[src/rtl/fir_pkg.sv]
// Shared FIR definitions: coefficient width, reset coefficient set, load FSM states.
// Also provides the stored-word count and index-width helpers used to size the coefficient banks.
package fir_pkg;

   localparam int COEF_W_DEF = 21;
   localparam int NDEF       = 8;

   localparam logic [COEF_W_DEF-1:0] DEFAULT [NDEF] = '{
      21'h0B0000, 21'h098000, 21'h090000, 21'h0D2000,
      21'h0C0000, 21'h086000, 21'h0A4000, 21'h08F000
   };

   typedef enum logic [1:0] {
      IDLE    = 2'd0,
      LOADING = 2'd1,
      PENDING = 2'd2
   } load_state_e;

   // A symmetric filter stores only the first half of the taps, rounded up.
   function automatic int nstore_calc(input int taps, input int symmetric);
      return (symmetric != 0) ? (taps + 1) / 2 : taps;
   endfunction

   function automatic int idx_width(input int n);
      return (n > 1) ? $clog2(n) : 1;
   endfunction

endpackage

[src/rtl/banco_coeficientes_if.sv]
// Coefficient bank bus: tap read port, host load stream and frame-boundary swap handshake.
// master = FIR controller/host side, slave = coefficient bank.
interface banco_coeficientes_if
   import fir_pkg::*;
#(
   parameter int COEF_W = COEF_W_DEF,
   parameter int TAPS   = 8
);
   localparam int AW = $clog2(TAPS);

   logic              rd_en;
   logic [AW-1:0]     contador_arriba;
   logic [COEF_W-1:0] coeficiente;
   logic              coef_valid;
   logic              load_valid;
   logic [COEF_W-1:0] load_data;
   logic              load_ready;
   logic              load_abort;
   logic              swap_req;
   logic              swap_done;
   logic              bank_sel;

   modport master (
      output rd_en, contador_arriba, load_valid, load_data, load_abort, swap_req,
      input  coeficiente, coef_valid, load_ready, swap_done, bank_sel
   );

   modport slave (
      input  rd_en, contador_arriba, load_valid, load_data, load_abort, swap_req,
      output coeficiente, coef_valid, load_ready, swap_done, bank_sel
   );

endinterface

[src/rtl/cargador_coeficientes.sv]
// Load FSM for the shadow bank: sequences write indices and arms the bank swap once a set is complete.
// Zero-latency strobes; load_ready drops while a completed set waits for swap_req.
module cargador_coeficientes
   import fir_pkg::*;
#(
   parameter int NSTORE = 8,
   parameter int SW     = idx_width(NSTORE)
) (
   input  logic          clk,
   input  logic          rst,
   input  logic          load_valid,
   input  logic          load_abort,
   input  logic          swap_req,
   output logic          load_ready,
   output logic          wr_en,
   output logic [SW-1:0] wr_idx,
   output logic          swap
);
   localparam logic [SW-1:0] LAST_IDX = SW'(NSTORE - 1);

   load_state_e   state_q, state_d;
   logic [SW-1:0] idx_q, idx_d;
   logic          accept;

   always_ff @(posedge clk or posedge rst) begin
      if (rst) begin
         state_q <= IDLE;
         idx_q   <= '0;
      end else begin
         state_q <= state_d;
         idx_q   <= idx_d;
      end
   end

   // Abort has priority over both an accept and a swap in every state.
   always_comb begin
      accept  = load_valid && (state_q != PENDING);
      state_d = state_q;
      idx_d   = idx_q;
      if (load_abort) begin
         state_d = IDLE;
         idx_d   = '0;
      end else begin
         case (state_q)
            IDLE, LOADING: begin
               if (accept) begin
                  if (idx_q == LAST_IDX) begin
                     state_d = PENDING;
                  end else begin
                     state_d = LOADING;
                     idx_d   = idx_q + 1'b1;
                  end
               end
            end
            PENDING: begin
               if (swap_req) begin
                  state_d = IDLE;
                  idx_d   = '0;
               end
            end
            default: begin
               state_d = IDLE;
               idx_d   = '0;
            end
         endcase
      end
   end

   always_comb begin
      load_ready = (state_q != PENDING);
      wr_en      = load_ready && load_valid && !load_abort;
      wr_idx     = idx_q;
      swap       = (state_q == PENDING) && swap_req && !load_abort;
   end

endmodule

[src/rtl/banco_coeficientes.sv]
// Double-buffered FIR coefficient store: MAC reads the active bank, host fills the shadow bank.
// Read latency 1 cycle; load_ready low while a full set awaits swap_req, bank flip takes effect next cycle.
module banco_coeficientes
   import fir_pkg::*;
#(
   parameter int COEF_W    = COEF_W_DEF,
   parameter int TAPS      = 8,
   parameter int SYMMETRIC = 0
) (
   input  logic                clk,
   input  logic                rst,
   banco_coeficientes_if.slave bus
);
   localparam int AW     = $clog2(TAPS);
   localparam int NSTORE = nstore_calc(TAPS, SYMMETRIC);
   localparam int SW     = idx_width(NSTORE);

   logic              wr_en;
   logic              swap;
   logic [SW-1:0]     wr_idx;
   logic              shadow_sel;

   logic [COEF_W-1:0] bank_q [2][NSTORE];
   logic [COEF_W-1:0] bank_d [2][NSTORE];
   logic              bank_sel_q, bank_sel_d;
   logic              swap_done_q, swap_done_d;
   logic              coef_valid_q, coef_valid_d;
   logic [COEF_W-1:0] coef_q, coef_d;

   logic [AW-1:0]     rd_addr;
   logic [31:0]       addr_w, mirror_w, eff_w;
   logic              in_range;
   logic [SW-1:0]     rd_idx;

   cargador_coeficientes #(
      .NSTORE (NSTORE),
      .SW     (SW)
   ) u_cargador (
      .clk        (clk),
      .rst        (rst),
      .load_valid (bus.load_valid),
      .load_abort (bus.load_abort),
      .swap_req   (bus.swap_req),
      .load_ready (bus.load_ready),
      .wr_en      (wr_en),
      .wr_idx     (wr_idx),
      .swap       (swap)
   );

   // In symmetric mode the upper half of the taps folds onto the lower half.
   always_comb begin
      rd_addr  = bus.contador_arriba;
      addr_w   = 32'(rd_addr);
      mirror_w = 32'(TAPS - 1) - addr_w;
      in_range = addr_w < 32'(TAPS);
      eff_w    = ((SYMMETRIC != 0) && (mirror_w < addr_w)) ? mirror_w : addr_w;
      rd_idx   = SW'(eff_w);
   end

   // Reads use the pre-swap bank_sel, so a read in the swap cycle still sees the old set.
   always_comb begin
      shadow_sel = ~bank_sel_q;
      bank_d     = bank_q;
      if (wr_en) begin
         bank_d[shadow_sel][wr_idx] = bus.load_data;
      end
      bank_sel_d   = bank_sel_q ^ swap;
      swap_done_d  = swap;
      coef_valid_d = bus.rd_en;
      coef_d       = coef_q;
      if (bus.rd_en) begin
         coef_d = in_range ? bank_q[bank_sel_q][rd_idx] : '0;
      end
   end

   always_ff @(posedge clk or posedge rst) begin
      if (rst) begin
         for (int b = 0; b < 2; b++) begin
            for (int i = 0; i < NSTORE; i++) begin
               bank_q[b][i] <= COEF_W'(DEFAULT[i % NDEF]);
            end
         end
         bank_sel_q   <= 1'b0;
         swap_done_q  <= 1'b0;
         coef_valid_q <= 1'b0;
         coef_q       <= '0;
      end else begin
         bank_q       <= bank_d;
         bank_sel_q   <= bank_sel_d;
         swap_done_q  <= swap_done_d;
         coef_valid_q <= coef_valid_d;
         coef_q       <= coef_d;
      end
   end

   assign bus.coeficiente = coef_q;
   assign bus.coef_valid  = coef_valid_q;
   assign bus.swap_done   = swap_done_q;
   assign bus.bank_sel    = bank_sel_q;

endmodule

[src/flat_wrapper.sv]
// flat-port wrapper written by rule: the top's interface ports become plain ports
module banco_coeficientes_flat import fir_pkg::*;
#(
   parameter int COEF_W    = COEF_W_DEF,
   parameter int TAPS      = 8,
   parameter int SYMMETRIC = 0
)
  (clk, rst, bus_rd_en, bus_contador_arriba, bus_load_valid, bus_load_data, bus_load_abort, bus_swap_req, bus_coeficiente, bus_coef_valid, bus_load_ready, bus_swap_done, bus_bank_sel);
  banco_coeficientes_if #(.COEF_W(COEF_W), .TAPS(TAPS)) bus_i ();
  input  logic clk;
  input  logic rst;
  input wire logic [$bits(bus_i.rd_en)-1:0] bus_rd_en;
  input wire logic [$bits(bus_i.contador_arriba)-1:0] bus_contador_arriba;
  input wire logic [$bits(bus_i.load_valid)-1:0] bus_load_valid;
  input wire logic [$bits(bus_i.load_data)-1:0] bus_load_data;
  input wire logic [$bits(bus_i.load_abort)-1:0] bus_load_abort;
  input wire logic [$bits(bus_i.swap_req)-1:0] bus_swap_req;
  output wire logic [$bits(bus_i.coeficiente)-1:0] bus_coeficiente;
  output wire logic [$bits(bus_i.coef_valid)-1:0] bus_coef_valid;
  output wire logic [$bits(bus_i.load_ready)-1:0] bus_load_ready;
  output wire logic [$bits(bus_i.swap_done)-1:0] bus_swap_done;
  output wire logic [$bits(bus_i.bank_sel)-1:0] bus_bank_sel;
  assign bus_i.rd_en = bus_rd_en;
  assign bus_i.contador_arriba = bus_contador_arriba;
  assign bus_i.load_valid = bus_load_valid;
  assign bus_i.load_data = bus_load_data;
  assign bus_i.load_abort = bus_load_abort;
  assign bus_i.swap_req = bus_swap_req;
  assign bus_coeficiente = bus_i.coeficiente;
  assign bus_coef_valid = bus_i.coef_valid;
  assign bus_load_ready = bus_i.load_ready;
  assign bus_swap_done = bus_i.swap_done;
  assign bus_bank_sel = bus_i.bank_sel;
  banco_coeficientes #(.COEF_W(COEF_W), .TAPS(TAPS), .SYMMETRIC(SYMMETRIC)) u_core (.clk(clk), .rst(rst), .bus(bus_i));
endmodule
[config.mk]
export PLATFORM = asap7
export DESIGN_NAME = banco_coeficientes_flat
export DESIGN_NICKNAME = d
export VERILOG_FILES = /design/src/rtl/fir_pkg.sv /design/src/rtl/banco_coeficientes_if.sv /design/src/rtl/cargador_coeficientes.sv /design/src/rtl/banco_coeficientes.sv /design/src/flat_wrapper.sv
export SDC_FILE = /design/constraint.sdc
export NUM_CORES = 1
export LEC_CHECK = 0
export BUFFER_PORTS_ARGS = -buffer_cell BUFx3_ASAP7_75t_R
export CORE_MARGIN = 1.5
export CORE_UTILIZATION = 40
export CORNER = TC
export DETAILED_ROUTE_END_ITERATION = 12
export GPL_ROUTABILITY_DRIVEN = 0
export PLACE_DENSITY = 0.65
export SLEW_MARGIN = 20
export SYNTH_ARGS = -nofsm -noshare
export SYNTH_HDL_FRONTEND = slang
export SYNTH_HIERARCHICAL = 1
export SYNTH_MINIMUM_KEEP_SIZE = 0
export SYNTH_SLANG_ARGS = --single-unit
[constraint.sdc]
# times in ps, capacitances in fF
create_clock -name clk -period 1709 [get_ports clk]
set_input_delay 170.9 -clock clk [delete_from_list [all_inputs] [get_ports clk]]
set_output_delay 170.9 -clock clk [all_outputs]
set_load 2 [all_outputs]
==> results of run 1 <==
==> sequential cells by signal, summed over array words and instances, names as in the netlist <==
name,cells
u_core/u_cargador/wr_idx,3
u_core/bus.swap_done,1
u_core/bus.bank_sel,1
u_core/bank_q,336
u_core/u_cargador/state_q,2
u_core/bus.coef_valid,1
u_core/bus.coeficiente,21
==> worst paths after layout <==
kind / start / slack (ps) / cells past startpoint / endpoint
setup / recovery: u_core/u_cargador/state_q[1] / 1219 / 9 / u_core/bank_q[328]
min in group asynchronous: rst / 79 / 2 / u_core/bus.swap_done
hold reg to reg: u_core/bank_q[284] / 70 / 2 / u_core/bank_q[284]
max in group asynchronous: rst / 1356 / 6 / u_core/bank_q[13]
hold / removal: u_core/bank_q[284] / 70 / 2 / u_core/bank_q[284]
setup reg to reg: u_core/u_cargador/state_q[1] / 1219 / 9 / u_core/bank_q[328]
==> cell usage after synthesis, drive strengths merged <==
cell type  number  area, um2
OA211         107       12.5
OR3             7      0.612
OAI21           2      0.233
OR4            43       4.39
BUF           158       13.9
TIEHI           2     0.0875
XNOR2           1      0.160
NAND2         552       48.3
OA22            1      0.146
OA21          338       34.5
OR5             3      0.350
NOR2            4      0.408
INV           122       5.51
DFFASRHQN     365        138
AND3            4      0.350
AND4            3      0.321
AOI21           1      0.117
AO21           52       4.55
AO221           1      0.146
AO33           42       6.12
AND2            5      0.496
==> worst min-delay path: cells and delay by family (launching register included) <==
family             cells  cell delay (ps)
AOI/OAI and AO/OA      1               16
DFF                    1               58
and+or+nand+nor        1               11
==> power breakdown <==
part | internal [mW] | total [mW] | switching, mW
clock network | 0.0912 | 0.180 | 0.0891
logic | 0.135 | 0.243 | 0.108
registers | 0.319 | 0.366 | 0.0463
==> metal layers <==
layer	part of all wire [%]	GRT usage [%]	vias up
M2	38	21.8	10784
M4	10	1.78	67
M5	1.7	1.03	0
M3	50	18.5	1125
M7	0	0	-
M6	0	0	0
M1	-	-	6315
==> cells by family after synthesis <==
group	synth area share, %
AO/OA/AOI/OAI	21.5
XOR/XNOR	0.0591
buffers and inverters	7.14
flip-flops	51.0
other	0.0322
AND/OR/NAND/NOR	20.3
==> area by class of cell <==
| type | count | area [um2] |
|---|---|---|
| Clock inverter | 6 | 0.452 |
| Sequential cell | 365 | 138 |
| Tie cell | 365 | 16.0 |
| Inverter | 122 | 5.55 |
| Multi-Input combinational cell | 1166 | 114 |
| Timing Repair Buffer | 82 | 8.95 |
| Fill cell | 3252 | 377 |
| Clock buffer | 30 | 7.42 |
| Tap cell | 241 | 7.03 |
==> stage by stage <==
step | std cells | hold WS [ps] | worst slack, ps | utilization (%)
final | 2377 | 70.4 | 1219 | 44.1
after global routing | 2377 | 71.1 | 1205 | 44.1
after CTS | 2371 | 70.4 | 1222 | 43.8
after detailed placement | 2335 | 70.2 | 1158 | 42.6
after global placement | 2335 | 70.6 | 1161 | 42.6
after floorplan | 2176 | 69.0 | 88.8 | -
==> out/qor.csv, run 1 <==
stage,metric,value,unit
clocking,Hold Buf Count CTS,0,
drt,wire per inst,2.66,um
logic_synthesis,number of synthesized register bits,365,
cells_and_area,n_diodes,0,
cells_and_area,"commonest non-fill, non-tap cell in the layout",NAND2x1,
timing,crit path time final,490,ps
critical_path,Worst Path Required,1778,ps
drt,Post-DRT Antenna Nets,0,
timing,Fmax,2040,MHz
clocking,H-Tree Depth,1,
critical_path,Startpoint Class,flip-flop,
placement,DPL Wire Length,3.66,mm
critical_path,worst path cell trace,INVx1 > NAND2x1 > AND3x1 > INVx1 > OR3x1 > OR3x1 > BUFx3 > NAND2x1 > OA21x2,
floorplan,Core Footprint,675,um2
drt,via count,18291,
timing,final period utilization,28.7,%
drt,WL M3,3.17,mm
grt,gr usage total,8.85,%
floorplan,chip height,29.1,um
critical_path,crit-path max FO,24,
clocking,clk buf depth,3,
clocking,"CTS clk-pin slew, worst paths",17,ps
timing,Worst-Margin Slew,266,ps
logic_synthesis,synth warn,34,
floorplan,Row Count,96,
critical_path,Top delay family on crit path,simple AND/OR/NAND/NOR gates,
placement,Port Buffer Count,54,
power,Final Total Pwr,789,uW
clocking,root buffer cell,BUFx8,
drt,Starting DRT DRC Count,631,
drt,final WL,6.32,mm
clocking,later-pin clock latency in the skew report,91,ps
power,Worst VDD drop,0.818,mV
placement,Placed Area,287,um2
critical_path,crit end category,flip-flop,
cells_and_area,fraction of layout cells with a size suffix above 1,29.0,%
drt,drt pass-1 iters,5,
grt,vias in the first global route,16086,
floorplan,Die Area,844,um2
outcome,status,completed,
floorplan,Ports,55,
floorplan,starting density of the core,40.2,%
logic_synthesis,mapped cell area,272,um2
clocking,total CTS buffers,21,
cells_and_area,Post-Layout Inst Area,297,um2
logic_synthesis,register area share after synthesis,51.0,%
grt,global-route wire length before repair,9.50,mm
grt,pin count of the biggest net entering global routing,146,
drt,wl on M2,2.38,mm
drt,drt via density,7.69,
drt,DRC,0,
critical_path,worst endpoint data arrival time,560,ps
clocking,post-CTS setup repair buffer count,0,
logic_synthesis,Post-Synthesis Cells,1813,
cells_and_area,final net count,2153,
critical_path,Crit path largest cell delay,93,ps
timing,RSZ-0062 raised after global routing,false,
timing,Pins Over Slew Limit,0,
power,Leakage,222,nW
job,# Max-Cap Violations,0,
floorplan,Die Span X,29.1,um
timing,Setup Skew,8.49,ps
drt,M4 WL post-DR,660,um
clocking,TritonCTS clock tree,done,
cells_and_area,Area Overhead vs Synth,9.54,%
critical_path,Bufs and invs on worst path,3,
clocking,Num Clock Sinks,365,
timing,"Hold Violations, Final",0,
timing,relative slew slack,16.8,%
logic_synthesis,Unique masters post-synth,30,
power,power density over the cells,2650,nW/um2
critical_path,slowest library cell on the worst path,OR3x1,
timing,final setup fails,0,
grt,GR Overflow Total,0,
cells_and_area,"commonest cells after routing, fill and taps aside","NAND2x1, DFFASRHQNx1, TIEHIx1",
critical_path,Crit Path Class,reg2reg,
timing,Post-Route Setup TNS,0,ps
worst_hold_path,type of the most critical hold path,reg2reg,
logic_synthesis,Synth Area per Inst,0.150,um2
clocking,post-cts gate resize count,0,
Note: power is estimated with default switching activity, not from simulation.
==> run 2, diff against run 1 <==
==> constraint.sdc (replaced) <==
# times in ps, capacitances in fF
create_clock -name clk -period 499 [get_ports clk]
set_input_delay 49.9 -clock clk [delete_from_list [all_inputs] [get_ports clk]]
set_output_delay 49.9 -clock clk [all_outputs]
set_load 2 [all_outputs]
==> run 2 against run 1 <==
  * The run now ends with max-slew violations unresolved
  * Flip-flop and latch count unchanged
  * Register-to-register slack got worse by 1100 ps
  * Count of clock-buffer cells in the layout increased by 4
  * First-iteration DRC count is 22% lower
  * Cell count increased by 1.9%
  * Critical path depth did not move
  * Power rose to 3.5 times the previous value
  * Setup slack got worse by 1100 ps
  * Non-clock buffer count grew 44
  * Fmax increased by 18%
==> out/qor.csv, run 2 (synthesis gave the netlist of run 1 again) <==
stage,metric,value,unit,change
clocking,clk buf depth,3,,unchanged
clocking,TritonCTS clock tree,done,,
placement,Placed Area,290,um2,+0.83%
floorplan,Row Count,96,,unchanged
cells_and_area,"commonest non-fill, non-tap cell in the layout",NAND2x1,,
grt,GR Overflow Total,0,,unchanged
drt,Post-DRT Antenna Nets,0,,unchanged
timing,relative slew slack,-15.3,%,-32 points
cells_and_area,Reg with most FFs,u_core/bank_q,,
placement,pre-CTS setup slack,97.8,ps,-1060 ps
critical_path,reg-to-reg startpoint,u_core/u_cargador/state_q[1],,
timing,Worst-Margin Slew,369,ps,+103 ps
critical_path,worst reg2reg path depth,9,,unchanged
clocking,later-pin clock latency in the skew report,91,ps,about the same
drt,DRC,0,,unchanged
critical_path,Startpoint Class,flip-flop,,
clocking,total CTS buffers,21,,unchanged
placement,DPL Wire Length,3.80,mm,+3.8%
clocking,post-CTS setup repair buffer count,0,,unchanged
worst_hold_path,type of the most critical hold path,in2reg,,
floorplan,Die Area,844,um2,unchanged
cells_and_area,Final Non-Filler Cells,2421,,+1.9%
drt,Starting DRT DRC Count,490,,-22%
grt,vias in the first global route,16521,,+2.7%
worst_hold_path,"Endpoint, Worst Hold",u_core/bank_q[282],,
grt,pin count of the biggest net entering global routing,152,,+4.1%
clocking,post-cts gate resize count,0,,unchanged
cells_and_area,final net count,2197,,+2.0%
outcome,status,"complete, but fails checks",,
grt,gr usage total,8.93,%,+0.080 points
worst_hold_path,Hold Path Origin,bus_load_data[9],,
cells_and_area,"commonest cells after routing, fill and taps aside","NAND2x1, DFFASRHQNx1, TIEHIx1",,
cells_and_area,Area Overhead vs Synth,10.7,%,
job,# Max-Cap Violations,0,,unchanged
clocking,root buffer cell,BUFx8,,
drt,wire per inst,2.64,um,-0.82%
timing,"Hold Violations, Final",0,,unchanged
clocking,Num Clock Sinks,365,,unchanged
floorplan,Core Footprint,675,um2,unchanged
cells_and_area,n_diodes,0,,unchanged
outcome,failing checks,max-slew violations,,
critical_path,crit end category,flip-flop,,
drt,drt pass-1 iters,4,,-1
clocking,"CTS clk-pin slew, worst paths",16,ps,about the same
critical_path,Worst Path Required,566,ps,-1212 ps
timing,crit path time final,417,ps,-73.9 ps
cells_and_area,Largest register FFs,336,,unchanged
floorplan,starting density of the core,40.2,%,unchanged
critical_path,crit-path max FO,42,,+75%
timing,min setup slack post-route,82.5,ps,-1136 ps
timing,Pins Over Slew Limit,52,,+52
cells_and_area,register area,138,um2,unchanged
drt,final WL,6.38,mm,+1.0%
worst_hold_path,cell depth of the worst hold path,2,,unchanged
grt,global-route wire length before repair,9.58,mm,+0.82%
floorplan,Die Span X,29.1,um,unchanged
drt,via count,18689,,+2.2%
clocking,H-Tree Depth,1,,unchanged
timing,Setup Skew,8.63,ps,+0.146 ps
cells_and_area,Multi-input gate area,114,um2,unchanged
placement,placed insts,2357,,+0.94%
critical_path,worst endpoint data arrival time,483,ps,-76 ps
cells_and_area,fraction of layout cells with a size suffix above 1,30.4,%,+1.4 points
timing,Post-Route Setup TNS,0,ps,unchanged
critical_path,Crit Path Class,reg2reg,,
critical_path,reg2reg setup slack,82,ps,-1136 ps
critical_path,FF-to-FF End,u_core/bank_q[325],,
clocking,Hold Buf Count CTS,26,,+26
cells_and_area,Post-Layout Inst Area,301,um2,+1.1%
timing,final setup fails,0,,unchanged
timing,RSZ-0062 raised after global routing,false,,
cells_and_area,fillers,3333,,+2.5%
power,power density over the cells,9160,nW/um2,+250%
drt,drt via density,7.72,,+0.32%
power,Leakage,227,nW,+2.1%
floorplan,Ports,55,,unchanged
placement,Port Buffer Count,54,,unchanged
timing,final period utilization,83.5,%,+55 points
timing,Fmax,2400,MHz,+18%
floorplan,chip height,29.1,um,unchanged
power,Worst VDD drop,3.37,mV,+310%
## run 2: cell count changes in the layout (fill, tap and decap cells not counted), sizes merged
cell and delta:
BUF +48, INV -4
## run 2: worst max path at each step
stage / start / endpoint / cells past startpoint
after floorplan: rst / u_core/bank_q[100] / 1
after global routing: u_core/u_cargador/state_q[1] / u_core/bank_q[325] / 9
after CTS: u_core/u_cargador/state_q[1] / u_core/bank_q[330] / 9
after global placement: u_core/u_cargador/state_q[1] / u_core/bank_q[319] / 9
final: u_core/u_cargador/state_q[1] / u_core/bank_q[325] / 9
after detailed placement: u_core/u_cargador/state_q[1] / u_core/bank_q[320] / 9
## run 2: power by group
part / leakage [nW] / switching [mW] / internal (mW) / total, mW
Clock: 13.3 / 0.302 / 0.358 / 0.661
Combinational: 143 / 0.376 / 0.467 / 0.843
Sequential: 70.3 / 0.156 / 1.09 / 1.25
## run 2: per-stage QoR
stage          power, mW  hold WS, ps  utilization (%)
2_1_floorplan       1.97         39.4                -
3_3_place_gp        2.09         68.0             43.0
3_5_place_dp        2.10         68.9             43.0
4_1_cts             2.75        0.154             44.5
5_1_grt             2.83       0.0113             44.6
6_report            2.75         3.98             44.6
## run 2: area by class of cell
type                    instances  area share [%]
well taps                     241            2.34
inverters                     122            1.88
repair buffers                126            3.73
clock buffers                  34            2.85
flip-flops and latches        365            46.0
multi-input cells            1166            37.8
clock inverters                 2          0.0533
tie cells                     365            5.31
## run 2: worst max-delay path, stage by stage, from the launching register on
cell and delay, ps:
DFFASRHQNx1 77, INVx1 32, NAND2x1 25, AND3x1 38
INVx1 21, OR3x1 40, OR3x1 32, BUFx3 62
NAND2x1 29, OA21x2 25
## run 2: layer usage
metal  GRT usage, %  up-vias  part of all wire (%)  wire length (um)
M4             1.42       69                    10               647
M1                -     6403                     -                 -
M3             18.6     1231                    50              3170
M5            0.982        0                   1.6               101
M7                0        -                     0                 0
M6                0        0                     0                 0
M2             22.5    10986                    39              2460
==> run 3, diff against run 2 <==
--- a/config.mk
+++ b/config.mk
@@ -11,7 +11,7 @@
 export CORNER = TC
 export DETAILED_ROUTE_END_ITERATION = 12
 export GPL_ROUTABILITY_DRIVEN = 0
-export PLACE_DENSITY = 0.65
+export PLACE_DENSITY = 0.67
 export SLEW_MARGIN = 20
 export SYNTH_ARGS = -nofsm -noshare
 export SYNTH_HDL_FRONTEND = slang
==> constraint.sdc (replaced) <==
# times in ps, capacitances in fF
create_clock -name clk -period 365 [get_ports clk]
set_input_delay 36.5 -clock clk [delete_from_list [all_inputs] [get_ports clk]]
set_output_delay 36.5 -clock clk [all_outputs]
set_load 2 [all_outputs]
==> run 3 against run 2 <==
  * The flow now finishes without violations
  * Register-to-register slack lost 69 ps
  * Worst hold slack worse by 1.5 ps
  * Sequential power grew 37%
  * Flip-flop and latch count unchanged
  * Core utilization increased by 0.70 points
  * Largest cell class unchanged
==> out/qor.csv, run 3 (synthesis gave the netlist of run 1 again) <==
stage,metric,value,unit,change
floorplan,Core Footprint,675,um2,unchanged
cells_and_area,n_diodes,0,,unchanged
clocking,"CTS clk-pin slew, worst paths",19,ps,+3 ps
cells_and_area,Area Overhead vs Synth,12.5,%,
cells_and_area,final net count,2242,,+2.0%
worst_hold_path,type of the most critical hold path,in2reg,,
clocking,root buffer cell,BUFx8,,
drt,via count,18865,,+0.94%
drt,drt pass-1 iters,4,,unchanged
timing,Post-Route Setup TNS,0,ps,unchanged
critical_path,reg-to-reg startpoint,u_core/u_cargador/state_q[1],,
grt,vias in the first global route,16678,,+0.95%
timing,"Hold Violations, Final",0,,unchanged
power,Seq pwr share,45.7,%,+0.3 points
clocking,later-pin clock latency in the skew report,93,ps,+2 ps
cells_and_area,"commonest non-fill, non-tap cell in the layout",NAND2x1,,
timing,crit path time final,352,ps,-64.5 ps
floorplan,Die Span X,29.1,um,unchanged
floorplan,starting density of the core,40.2,%,unchanged
drt,wl on M2,2.39,mm,-2.8%
cells_and_area,Final Non-Filler Cells,2467,,+1.9%
grt,pin count of the biggest net entering global routing,84,,-45%
drt,Post-DRT Antenna Nets,0,,unchanged
power,combinational share of power,31.1,%,+0.5 points
drt,Top Layer Used,M5,,
power,Worst VDD drop,5.28,mV,+57%
timing,Setup Skew,10.6,ps,+1.92 ps
cells_and_area,fillers,3206,,-3.8%
power,Power Internal,2.59,mW,+35%
critical_path,Crit Path Class,reg2reg,,
critical_path,Worst Setup SP,u_core/u_cargador/state_q[1],,
drt,Starting DRT DRC Count,480,,-2.0%
cells_and_area,"commonest cells after routing, fill and taps aside","NAND2x1, DFFASRHQNx1, TIEHIx1",,
clocking,TritonCTS clock tree,done,,
timing,min setup slack post-route,13.0,ps,-69.5 ps
power,sw frac,30.8,%,+0.49 points
job,# Max-Cap Violations,0,,unchanged
grt,gr usage total,9.00,%,+0.073 points
drt,drt via density,7.65,,-0.94%
timing,RSZ-0062 raised after global routing,false,,
power,Leakage,235,nW,+3.6%
critical_path,crit end category,flip-flop,,
worst_hold_path,"Endpoint, Worst Hold",u_core/bank_q[288],,
critical_path,reg2reg setup slack,13,ps,-69 ps
power,Sw Pwr,1.15,mW,+38%
worst_hold_path,Hold Path Origin,bus_load_data[15],,
critical_path,worst reg2reg path depth,9,,unchanged
placement,placed insts,2379,,+0.93%
timing,Fmax,2840,MHz,+18%
drt,final WL,6.42,mm,+0.66%
drt,WL M3,3.25,mm,+2.5%
placement,Port Buffer Count,54,,unchanged
critical_path,crit-path max FO,24,,-43%
timing,Pins Over Slew Limit,0,,-100%
clocking,clk buf depth,3,,unchanged
timing,final setup fails,0,,unchanged
clocking,post-cts gate resize count,0,,unchanged
timing,Worst-Margin Slew,180,ps,-189 ps
worst_hold_path,cell depth of the worst hold path,3,,+1
power,Clk network pwr share,23.2,%,-0.8 points
drt,wire per inst,2.60,um,-1.2%
clocking,Num Clock Sinks,365,,unchanged
timing,relative slew slack,43.8,%,+59 points
placement,DPL Wire Length,3.98,mm,+4.9%
power,power density over the cells,12300,nW/um2,+34%
placement,pre-CTS setup slack,22.7,ps,-75.1 ps
critical_path,Worst Path Required,435,ps,-131 ps
grt,GR Overflow Total,0,,unchanged
critical_path,Startpoint Class,flip-flop,,
drt,M4 WL post-DR,685,um,+5.9%
critical_path,FF-to-FF End,u_core/bank_q[70],,
floorplan,Row Count,96,,unchanged
cells_and_area,Largest register FFs,336,,unchanged
drt,DRC,0,,unchanged
floorplan,Die Area,844,um2,unchanged
critical_path,worst endpoint data arrival time,422,ps,-61 ps
outcome,status,completed,,
floorplan,chip height,29.1,um,unchanged
timing,final period utilization,96.4,%,+13 points
grt,global-route wire length before repair,9.70,mm,+1.3%
clocking,total CTS buffers,21,,unchanged
floorplan,Ports,55,,unchanged
clocking,H-Tree Depth,1,,unchanged
cells_and_area,Reg with most FFs,u_core/bank_q,,
cells_and_area,fraction of layout cells with a size suffix above 1,31.9,%,+1.5 points
[run 3: changes by cell type in the layout (fill, tap and decap cells not counted)]
cell	previous run	this run
BUFx2	30	54
BUFx6f	9	27
INVx3	3	7
BUFx10	7	6
INVx1	117	116
INVx13	0	1
INVx2	1	2
[run 3: per-stage QoR]
| stage | hold WS (ps) | utilization, % | power (mW) | instance area (um2) |
|---|---|---|---|---|
| 2_1_floorplan | 26.0 | - | 2.69 | 287 |
| 5_1_grt | 0.157 | 45.3 | 3.84 | 305 |
| 6_report | 2.49 | 45.3 | 3.74 | 305 |
| 4_1_cts | 0.0989 | 45.2 | 3.74 | 305 |
| 3_3_place_gp | 54.7 | 43.5 | 2.87 | 293 |
| 3_5_place_dp | 55.6 | 43.5 | 2.88 | 293 |
[run 3: power by group through the flow]
stage / Clock (mW) / Combinational, mW / Sequential, mW
2_1_floorplan: 0 / 0.974 / 1.72
3_3_place_gp: 0 / 1.13 / 1.73
3_5_place_dp: 0 / 1.14 / 1.73
4_1_cts: 0.872 / 1.16 / 1.71
5_1_grt: 0.905 / 1.22 / 1.72
6_report: 0.869 / 1.16 / 1.71
[run 3: area by class of cell]
class	instances	area [um2]	area share (%)
flip-flops and latches	365	138	45.3
multi-input cells	1166	114	37.2
repair buffers	171	16.3	5.35
tie cells	365	16.0	5.23
clock buffers	30	7.63	2.50
well taps	241	7.03	2.30
inverters	122	5.67	1.86
clock inverters	7	0.671	0.220
[run 3: metal layers]
metal | global-route usage [%] | vias to the layer above
M1 | - | 6494
M7 | 0 | -
M6 | 0 | 0
M2 | 22.6 | 11035
M5 | 0.958 | 0
M3 | 18.9 | 1264
M4 | 1.43 | 72
[run 3: worst max-delay path by stage]
stage | end | slack, ps | depth (start not counted)
6_report | u_core/bank_q[70] | 13 | 9
5_1_grt | u_core/bank_q[70] | 6 | 9
4_1_cts | u_core/bank_q[65] | 18 | 9
3_5_place_dp | u_core/bank_q[67] | 23 | 9
3_3_place_gp | u_core/bank_q[67] | 23 | 9
2_1_floorplan | u_core/bank_q[157] | 6 | 10
[run 3: worst max-delay path: stages (launching register included)]
cell	delay (ps)
DFFASRHQNx1	64
INVx2	18
NAND2x1	19
AND3x1	38
INVx1	21
OR3x1	40
OR3x1	38
BUFx3	43
NAND2x1	21
OA21x2	24
[run 3: what timing repair did]
| action | 4_1_cts | 5_1_grt |
|---|---|---|
| setup buffers | 0 | 0 |
| hold endpoints to repair | 394 | 7 |
| hold buffers | 47 | 4 |
